`config.mk`:
```
export PLATFORM = asap7
export DESIGN_NAME = mem_transfer_ctrl
export DESIGN_NICKNAME = d
export VERILOG_FILES = /design/src/rtl/mem_transfer_ctrl.sv
export SDC_FILE = /design/constraint.sdc
export NUM_CORES = 1
export LEC_CHECK = 0
export BUFFER_PORTS_ARGS = -buffer_cell BUFx2_ASAP7_75t_R
export CAP_MARGIN = 15
export CORE_MARGIN = 1
export CORE_UTILIZATION = 56
export CORNER = TC
export DETAILED_ROUTE_END_ITERATION = 10
export PLACE_DENSITY_LB_ADDON = 0.08
export SYNTH_ARGS = -nofsm -noshare
export SYNTH_HDL_FRONTEND = slang
export SYNTH_SLANG_ARGS = --single-unit
```
`constraint.sdc`:
```
# times in ps, capacitances in fF
create_clock -name clock -period 414 [get_ports clock]
set_clock_uncertainty 20 [all_clocks]
set_input_delay 41.4 -clock clock [delete_from_list [all_inputs] [get_ports clock]]
set_output_delay 41.4 -clock clock [all_outputs]
set_load 0.5 [all_outputs]
```
`src/rtl/mem_transfer_ctrl.sv`:
```
// mem_transfer_ctrl: fills memory A from a valid/ready source, copies A into B,
// and accumulates a modulo-2^DATA_W checksum of the words written to B.
module mem_transfer_ctrl #(
  parameter int unsigned DEPTH  = 8,
  parameter int unsigned CNT_W  = 3,
  parameter int unsigned DATA_W = 8
) (
  input  logic              clock,
  input  logic              Reset,
  input  logic              Start,
  input  logic [DATA_W-1:0] DataIn,
  input  logic              DataValid,
  output logic              DataReady,
  output logic              MemReset,
  output logic              IncA,
  output logic              WEA,
  output logic [DATA_W-1:0] DataInA,
  input  logic [DATA_W-1:0] Dout1,
  output logic              IncB,
  output logic              WEB,
  output logic [DATA_W-1:0] DataInB,
  output logic              Busy,
  output logic              Done,
  output logic [DATA_W-1:0] Checksum
);

  localparam logic [CNT_W-1:0] LAST_IDX = CNT_W'(DEPTH - 1);

  typedef enum logic [2:0] {
    S_IDLE  = 3'd0,
    S_CLR   = 3'd1,
    S_FILL  = 3'd2,
    S_RWND  = 3'd3,
    S_XFER  = 3'd4,
    S_DRAIN = 3'd5,
    S_DONE  = 3'd6
  } state_t;

  state_t            state, state_n;
  logic [CNT_W-1:0]  fill_cnt, fill_cnt_n;
  logic [CNT_W-1:0]  xfer_cnt, xfer_cnt_n;
  logic              ready_n, mem_reset_n, inc_a_n, we_a_n, inc_b_n, we_b_n;
  logic              busy_n, done_n;
  logic [DATA_W-1:0] data_in_a_n, data_in_b_n, checksum_n;

  // Next state plus the value every registered output takes after the next edge
  always_comb begin
    state_n     = state;
    fill_cnt_n  = fill_cnt;
    xfer_cnt_n  = xfer_cnt;
    data_in_a_n = DataInA;
    data_in_b_n = DataInB;
    checksum_n  = Checksum;
    ready_n     = 1'b0;
    inc_a_n     = 1'b0;
    we_a_n      = 1'b0;
    inc_b_n     = 1'b0;
    we_b_n      = 1'b0;

    case (state)
      S_IDLE: begin
        if (Start) begin
          state_n    = S_CLR;
          checksum_n = '0;
        end
      end
      S_CLR: begin
        state_n    = S_FILL;
        fill_cnt_n = '0;
        ready_n    = 1'b1;
      end
      S_FILL: begin
        ready_n = 1'b1;
        if (DataValid && DataReady) begin
          // accepted word is written to A during the following cycle
          data_in_a_n = DataIn;
          inc_a_n     = 1'b1;
          we_a_n      = 1'b1;
          if (fill_cnt == LAST_IDX) begin
            fill_cnt_n = '0;
            ready_n    = 1'b0;
            state_n    = S_RWND;
          end else begin
            fill_cnt_n = fill_cnt + CNT_W'(1);
          end
        end
      end
      S_RWND: begin
        state_n    = S_XFER;
        xfer_cnt_n = '0;
        inc_a_n    = 1'b1;
      end
      S_XFER: begin
        // A was read on the previous falling edge; forward that word to B
        data_in_b_n = Dout1;
        checksum_n  = Checksum + Dout1;
        inc_b_n     = 1'b1;
        we_b_n      = 1'b1;
        if (xfer_cnt == LAST_IDX) begin
          xfer_cnt_n = '0;
          state_n    = S_DRAIN;
        end else begin
          xfer_cnt_n = xfer_cnt + CNT_W'(1);
          inc_a_n    = 1'b1;
        end
      end
      S_DRAIN: state_n = S_DONE;
      S_DONE:  state_n = S_IDLE;
      default: state_n = S_IDLE;
    endcase

    mem_reset_n = (state_n == S_CLR) || (state_n == S_RWND);
    busy_n      = (state_n != S_IDLE);
    done_n      = (state_n == S_DONE);
  end

  // State, counters and registered outputs
  always_ff @(posedge clock or negedge Reset) begin
    if (!Reset) begin
      state     <= S_IDLE;
      fill_cnt  <= '0;
      xfer_cnt  <= '0;
      DataReady <= 1'b0;
      MemReset  <= 1'b1;
      IncA      <= 1'b0;
      WEA       <= 1'b0;
      DataInA   <= '0;
      IncB      <= 1'b0;
      WEB       <= 1'b0;
      DataInB   <= '0;
      Busy      <= 1'b0;
      Done      <= 1'b0;
      Checksum  <= '0;
    end else begin
      state     <= state_n;
      fill_cnt  <= fill_cnt_n;
      xfer_cnt  <= xfer_cnt_n;
      DataReady <= ready_n;
      MemReset  <= mem_reset_n;
      IncA      <= inc_a_n;
      WEA       <= we_a_n;
      DataInA   <= data_in_a_n;
      IncB      <= inc_b_n;
      WEB       <= we_b_n;
      DataInB   <= data_in_b_n;
      Busy      <= busy_n;
      Done      <= done_n;
      Checksum  <= checksum_n;
    end
  end

endmodule

```
== After elaboration in Yosys (flattened, before gate mapping) ==
Index checks and enable logic that the tools add are counted.
Word-level totals
  memories: 0
  bits in latches: 0
  memory bits (writable): 0
  flip-flop bits (word level): 40
  word-level logic and storage cells: 58
  input bits: 20
  output and inout bits: 32
  ROM bits: 0
Operators by class
  reduce and logical (&&, ||, !) cells: 10
  shifts and indexed selects: 0
  mux-type cells: 20
  equality and inequality tests: 12
  multipliers: 0
  div/mod/pow operators: 0
  magnitude comparators: 0
  add/sub/neg operators: 3
  bitwise operators: 0
Operators with widths (count)
  $mux W3: 7
  $pmux W3 S6: 1
  $pmux W8 S2: 1
  $eq A3 B3 Y1 const B: 5
  $pmux W3 S2: 2
  $eq A3 B2 Y1 const B: 3
  $add A8 B8 Y8: 1
  $mux W8: 1
  $add A3 B1 Y3 const B: 2
  $eq A3 B1 Y1 const B: 2
  $mux W1: 6
  $reduce_and A2 Y1: 3
  $reduce_bool A2 Y1: 3
  $ne A2 B2 Y1 const B: 2
  $logic_not A3 Y1: 1
  $pmux W1 S3: 1
  $reduce_bool A3 Y1: 1
  $pmux W1 S2: 1
  $logic_and A1 B1 Y1: 1
  $logic_or A1 B1 Y1: 1

== Depth between registers and ports, before layout ==
Gate-level depths: netlist of run 1.
  depth in word-level cells: 6
  gate-level depth with buffers: 9
  gate-level depth less buffers: 9

== Worst setup path before layout of run 1 ==
Ideal clock, no wire load.
  path kind: register to register
  from: register Checksum[0]
  to: register Checksum[4]
  cell stages (with the launch flop): 10
  buffers on the path: 0
  slack: 98.5 ps
  library setup time: 26.2 ps
  period minus slack after synthesis: 315.5 ps
  required time: 367.8 ps
  arrival: 269.3 ps
  cell sequence: DFFASRHQNx1 -> INVx1 -> AND2x2 -> FAx1 -> INVx1 -> MAJx2 -> MAJx2 -> XNOR2x2 -> OA211x2 -> AOI21x1
Between the ends
  longest elaborated chain between the ends: 2
RTL lines
  start: declaration: RTL line 24  | output logic [DATA_W-1:0] Checksum
  start signal: assignment: RTL line 148  | Checksum <= checksum_n;
  $add A8 B8 Y8: RTL line 96  | checksum_n = Checksum + Dout1;
  $pmux W8 S2: RTL line 60  | case (state)
No other way between the ends.
A chain may end at the register's enable or synchronous reset.

== Worst setup path after layout of run 1 ==
  from: register state[0]
  to: register fill_cnt[2]
Between the ends
  longest elaborated chain between the ends: 3
  elaborated cells between the ends (all ways): 6
RTL lines
  start: declaration: RTL line 39  | state_t state, state_n;
  start signal: assignment: RTL line 135  | state <= state_n;
  $eq A3 B2 Y1 or $eq A3 B1 Y1 (tied branches): RTL line 60
  $ne A2 B2 Y1 (no source line) or $reduce_bool A2 Y1 (tied branches)
  $reduce_and A2 Y1 (no source line)
  end signal: assignment: RTL line 136  | fill_cnt <= fill_cnt_n;
  end: declaration: RTL line 40  | logic [CNT_W-1:0] fill_cnt, fill_cnt_n;
Parallel ways exist; a longest one is shown, timed or not.

==> results of run 1 <==
==> final cells by class <==
| class | instances | area, µm² |
|---|---|---|
| flip-flops and latches | 40 | 15.2 |
| inverters | 47 | 2.19 |
| multi-input cells | 143 | 14.9 |
| tie cells | 40 | 1.75 |
| repair buffers | 66 | 4.84 |
| clock buffers | 5 | 0.365 |
| clock inverters | 3 | 0.277 |
| well taps | 56 | 1.63 |
| fillers | 329 | 16.8 |
==> cells by family (layout without fill, tap and decap cells) <==
logic type               after synthesis  in the layout  synth area share
flip-flops                            40             40             0.454
AO/OA/AOI/OAI                         67             67             0.222
adder cells (fa/ha/maj)                4              4            0.0179
other                                  1             40           0.00131
XOR/XNOR                               6              6            0.0293
buffers and inverters                 57            121            0.0974
AND/OR/NAND/NOR                       66             66             0.177
==> synthesized netlist by cell type, types with 2 or more instances <==
library cell,count,area share
AND2x2,22,0.058
AO21x1,28,0.073
OAI21x1,8,0.028
OR2x2,5,0.013
BUFx2,5,0.011
AND3x1,10,0.026
AOI221x1,3,0.018
OA21x2,8,0.024
NAND2x1,10,0.026
INVx2,3,0.0052
AO22x1,3,0.012
NOR2x1,6,0.016
OA211x2,9,0.031
DFFASRHQNx1,40,0.45
OR3x1,10,0.026
XNOR2x2,4,0.019
BUFx3,2,0.0052
MAJx2,3,0.012
INVx1,42,0.055
AOI21x1,3,0.010
==> path summary, 6_finish.rpt <==
path | start | endpoint | slack (ps) | cells after the start
worst max-delay path | state[0] | fill_cnt[2] | 56 | 6
worst min-delay path | Dout1[2] | DataInB[2] | 4 | 3
worst max register to register | state[0] | fill_cnt[2] | 56 | 6
worst min register to register | Checksum[1] | Checksum[1] | 36 | 1
max in group asynchronous | Reset | MemReset | 291 | 2
min in group asynchronous | Reset | DataInA[4] | 9 | 2
==> metrics by stage <==
step | util | setup slack [ps] | cells | instance area, µm² | hold WS, ps
floorplan | - | 98.5 | 280 | 35.1 | -5.27
global placement | 0.682 | 73.1 | 379 | 39.5 | 37.9
detailed placement | 0.682 | 64.9 | 379 | 39.5 | 37.7
CTS | 0.710 | 58.9 | 400 | 41.1 | 2.46
global route | 0.710 | 46.1 | 400 | 41.1 | 1.99
finish | 0.710 | 55.8 | 400 | 41.1 | 3.90
==> what timing repair did <==
item,in CTS,in global routing
hold buffers,13,0
hold endpoints to repair,51,0
resized for setup,0,0
==> registers in the layout, indices dropped and copies added (netlist names), 3 cells and up <==
signal and count:
Checksum 8, DataInA 8, DataInB 8, fill_cnt 3
state 3, xfer_cnt 3
==> layer usage <==
metal / wire length, µm / share of wire / GRT usage
M7: 0 / 0 / 0
M6: 0 / 0 / 0
M5: 25 / 0.041 / 0.0303
M4: 60 / 0.099 / 0.0219
M3: 286 / 0.47 / 0.149
M2: 236 / 0.39 / 0.189
==> critical path, cell delays in order, from the launching register on <==
cell	delay, ps
DFFASRHQNx1	92
NAND2x1	41
OR3x1	55
INVx1	59
AO21x1	42
OAI21x1	10
AO21x1	22
==> where the power goes <==
group          switching, µW  internal [µW]
Clock                   42.8           16.4
Combinational            132            139
Sequential              29.8            166
==> impl_metrics.tcl, run 1 <==
set metrics [dict create \
    synth_cell_types 37 \
    hold_viol 0 \
    cts.path.max_buffers 2 \
    cts_htree_levels 2 \
    die_w_um 9.72 \
    ys_warn_count 1 \
    final_cell_mix "69 x BUFx2, 42 x INVx1, 40 x DFFASRHQNx1, 40 x TIEHIx1, 28 x AO21x1" \
    overflow 0 \
    synth_area_per_cell_um2 0.138 \
    ios 52 \
    die-area_um2 94.5 \
    p_leak_uw 0.0282 \
    synth_cells 241 \
    finalSetupViolCount 0 \
    ys_async_sr_fraction 1.00 \
    core.rowCount 28 \
    finalWirelength_um 609 \
    crit_type "reg2reg" \
    cts_setup_buffers 0 \
    worstSkewPairLatency_ps 56 \
    grt_pass1_vias 2181 \
    power_uw 527 \
    drive_gt1_frac 0.390 \
    final_common_cell "BUFx2" \
    powerDensity_mw_per_mm2 12800 \
    cts_tree "built" \
    synth_area_um2 33.4 \
    grt_use_total 0.0796 \
    seq_area_frac_synth 0.454 \
    numCtsBuffers 5 \
    viasPerCell 6.15 \
    fin_crit_sh 0.865 \
    cts-root-buf "BUFx2" \
    drc 0 \
    start_util 0.576 \
    drt-pass1-iter-count 2 \
    chipHeight_um 9.72 \
    grt_max_degree 41 \
    clock-sinks 40 \
    worstMarginPinSlew_ps 174 \
    clk_pin_slew_ps 43 \
    crit_path_start_kind "flop" \
    arrival_ps 380 \
    max-slew-margin-rel 0.457 \
    io_buffer_count 51 \
    post-route-min-period_ps 358 \
    finalNetCount 364 \
    synth-seq-cells 40 \
    outcome "finished clean" \
    gp_congestion 0.515 \
    synth_top_flop_cell "DFFASRHQNx1" \
    dr.first_iter.drc_count 53 \
    drv_slew 0 \
    area_growth_pct 23.2 \
    dr_total_vias 2458 \
    crit_required_ps 435 \
    cp-end-kind "flop" \
    peakVddDrop_uv 3170 \
    ant_nets 0 \
    setup_tns_ps 0 \
    cap_violations 0 \
    wire_per_inst_um 1.52 \
    rsz0062_at_grt "no" \
    hold_path_class "in2reg" \
    core_area_um2 58.0 \
    hpwl_um 433 \
    cp_max_fo 13 \
    max_freq_ghz 2.79 \
    antenna_cells 0 \
    grt_pass1_wl_um 999 \
]
(Power assumes the default switching activity.)
==> inputs of run 2 (changes only) <==
--- a/config.mk
+++ b/config.mk
@@ -5,13 +5,15 @@
 export SDC_FILE = /design/constraint.sdc
 export NUM_CORES = 1
 export LEC_CHECK = 0
+export ABC_AREA = 1
 export BUFFER_PORTS_ARGS = -buffer_cell BUFx2_ASAP7_75t_R
 export CAP_MARGIN = 15
 export CORE_MARGIN = 1
-export CORE_UTILIZATION = 56
+export CORE_UTILIZATION = 55
 export CORNER = TC
 export DETAILED_ROUTE_END_ITERATION = 10
-export PLACE_DENSITY_LB_ADDON = 0.08
+export MAX_ROUTING_LAYER = M5
+export PLACE_DENSITY = 0.84
 export SYNTH_ARGS = -nofsm -noshare
 export SYNTH_HDL_FRONTEND = slang
 export SYNTH_SLANG_ARGS = --single-unit
==> impl_metrics.tcl, run 2 <==
set metrics [dict create \
    outcome "complete, but fails checks" \
    failed_checks "hold timing" \
    finalWirelength_um 557 \
    cpPeakStageDelay_ps 96 \
    hold_viol 1 \
    wire_per_inst_um 1.37 \
    max_freq_ghz 3.19 \
    synth_top_flop_cell "DFFASRHQNx1" \
    post-place-ws_ps 110 \
    ys_warn_count 1 \
    top_usage_layer "M3" \
    crit_type "reg2reg" \
    clock-sinks 40 \
    core.rowCount 27 \
    hold_path_class "in2async" \
    cts.path.max_buffers 2 \
    clk_pin_slew_ps 41 \
    numCtsBuffers 5 \
    r2r-end "xfer_cnt[1]" \
    final_common_cell "BUFx2" \
    synth_cells 226 \
    drt-pass1-iter-count 4 \
    die_w_um 9.63 \
    hpwl_um 413 \
    synth_cell_types 31 \
    chipHeight_um 9.63 \
    peakVddDrop_uv 3360 \
    grt_max_degree 41 \
    grt_use_total 0.104 \
    p_leak_uw 0.0271 \
    grt_use_m2 0.156 \
    area_growth_pct 29.4 \
    viasPerCell 5.50 \
    gp_congestion 0.539 \
    crit_path_start_kind "flop" \
    utilization 0.751 \
    ant_nets 0 \
    synth_area_leaders "DFFASRHQNx1 47%, NOR2x1 7.9%, INVx1 5.9%" \
    hold_ws_ps -1.73 \
    largestRegisters "Checksum (8), DataInA (8), DataInB (8)" \
    die-area_um2 92.7 \
    synth.largest_area_cell "DFFASRHQNx1" \
    cap_violations 0 \
    ys_async_sr_fraction 1.00 \
    start_util 0.580 \
    grt_pass1_wl_um 931 \
    slowest_stage "DFFASRHQNx1" \
    drc 0 \
    fin_cells 406 \
    grt_use_m4 0.0317 \
    regArea_um2 15.2 \
    powerDensity_mw_per_mm2 13100 \
    crit_end "xfer_cnt[1]" \
    drv_slew 0 \
    finalNetCount 372 \
    dr_total_vias 2232 \
    arrival_ps 331 \
    yosysMostFrequentCell "INVx1" \
    seq_area_frac_synth 0.474 \
    crit_required_ps 432 \
    rrSetupSlack_ps 101 \
    fin_crit_sh 0.756 \
    cp-end-kind "flop" \
    cts_tree "built" \
    overflow 0 \
    r2r-start "state[1]" \
    reg2regPathDepth 5 \
    core_area_um2 55.1 \
    antenna_cells 0 \
    ys_top_cells_by_count "43 x INVx1, 40 x DFFASRHQNx1, 29 x NOR2x1" \
    cp_max_fo 25 \
    post-route-min-period_ps 313 \
    dp.cells 365 \
    worstSkewPairLatency_ps 57 \
    worstMarginPinSlew_ps 193 \
    io_buffer_count 51 \
    multi_input_area_um2 13.5 \
    final_cell_mix "89 x BUFx2, 43 x INVx1, 40 x DFFASRHQNx1, 40 x TIEHIx1, 29 x NOR2x1" \
    cts-root-buf "BUFx2" \
    ios 52 \
    rsz0062_at_grt "no" \
    synth_largest_type_area_fraction 0.474 \
    synth_area_per_cell_um2 0.142 \
    dr.first_iter.drc_count 28 \
    max-slew-margin-rel 0.398 \
    startpoint "state[1]" \
    cts_setup_buffers 0 \
    cts_htree_levels 2 \
    grt_pass1_vias 2203 \
    fillers 286 \
    setup_tns_ps 0 \
    synth_area_um2 32.0 \
    setup_ws_ps 101 \
    finalSetupViolCount 0 \
    synth-seq-cells 40 \
    crit_chain "NAND2x2, NOR2x2, INVx3, AND2x2, AO32x1" \
    drive_gt1_frac 0.386 \
    m3_usage 0.172 \
]
==> run 2: cells by family after synthesis <==
group / Yosys count / synth area share
flip-flops: 40 / 0.474
AND/OR/NAND/NOR: 64 / 0.193
AO/OA/AOI/OAI: 52 / 0.179
adder cells (fa/ha/maj): 1 / 0.00638
XOR/XNOR: 9 / 0.0451
buffers and inverters: 59 / 0.101
other: 1 / 0.00137
==> run 2: what timing repair did <==
action                                  4_1_cts  5_1_grt
hold buffers                                 29        4
endpoints found under the setup margin        0        0
gates resized for setup                       0        0
endpoints found under the hold margin        58        4
==> run 2: critical path, delay by kind of cell (launching register included) <==
family                 cells  cell delay (ps)
flip-flops                 1               96
buffers and inverters      1               36
AND/OR/NAND/NOR            3              115
AO/OA/AOI/OAI              1               24
==> run 2: metal layers <==
| layer | vias to the layer above | wire, µm |
|---|---|---|
| M7 | - | 0 |
| M6 | 0 | 0 |
| M5 | 0 | 26 |
| M4 | 39 | 45 |
| M3 | 108 | 295 |
| M2 | 1183 | 190 |
| M1 | 902 | - |
==> run 2: area by class of cell <==
cell class / instances / share of cell area
sequential: 40 / 0.366
clock buffer: 5 / 0.00881
clock inverter: 3 / 0.00669
tap: 54 / 0.0381
timing repair buffer: 84 / 0.148
inverter: 54 / 0.0624
tie: 40 / 0.0423
multi-input combinational: 126 / 0.327
==> run 2: worst min-delay path by stage <==
| stage | start | to | depth (start not counted) | slack [ps] |
|---|---|---|---|---|
| finish | Reset | DataInB[0] | 2 | -2 |
| global placement | fill_cnt[2] | fill_cnt[2] | 1 | 43 |
| CTS | Dout1[5] | DataInB[5] | 3 | 0.1 |
| detailed placement | fill_cnt[2] | fill_cnt[2] | 1 | 43 |
| floorplan | Reset | MemReset | 0 | -5 |
| global route | Dout1[3] | DataInB[3] | 3 | 0.1 |
==> run 2: where the power goes <==
group / internal [µW] / leakage (µW) / switching [µW] / total (µW)
combinational: 136 / 0.0200 / 133 / 269
clock: 16.5 / 0.000674 / 42.6 / 59.1
sequential: 169 / 0.00648 / 46.1 / 215
==> run 2: through the flow <==
| step | total power (µW) | hold WS [ps] | instance area, µm² |
|---|---|---|---|
| 2_1_floorplan | 422 | -5.27 | 33.7 |
| 3_3_place_gp | 477 | 42.8 | 38.3 |
| 3_5_place_dp | 483 | 42.7 | 38.3 |
| 4_1_cts | 544 | 0.110 | 41.1 |
| 5_1_grt | 566 | 0.147 | 41.4 |
| 6_report | 543 | -1.73 | 41.4 |
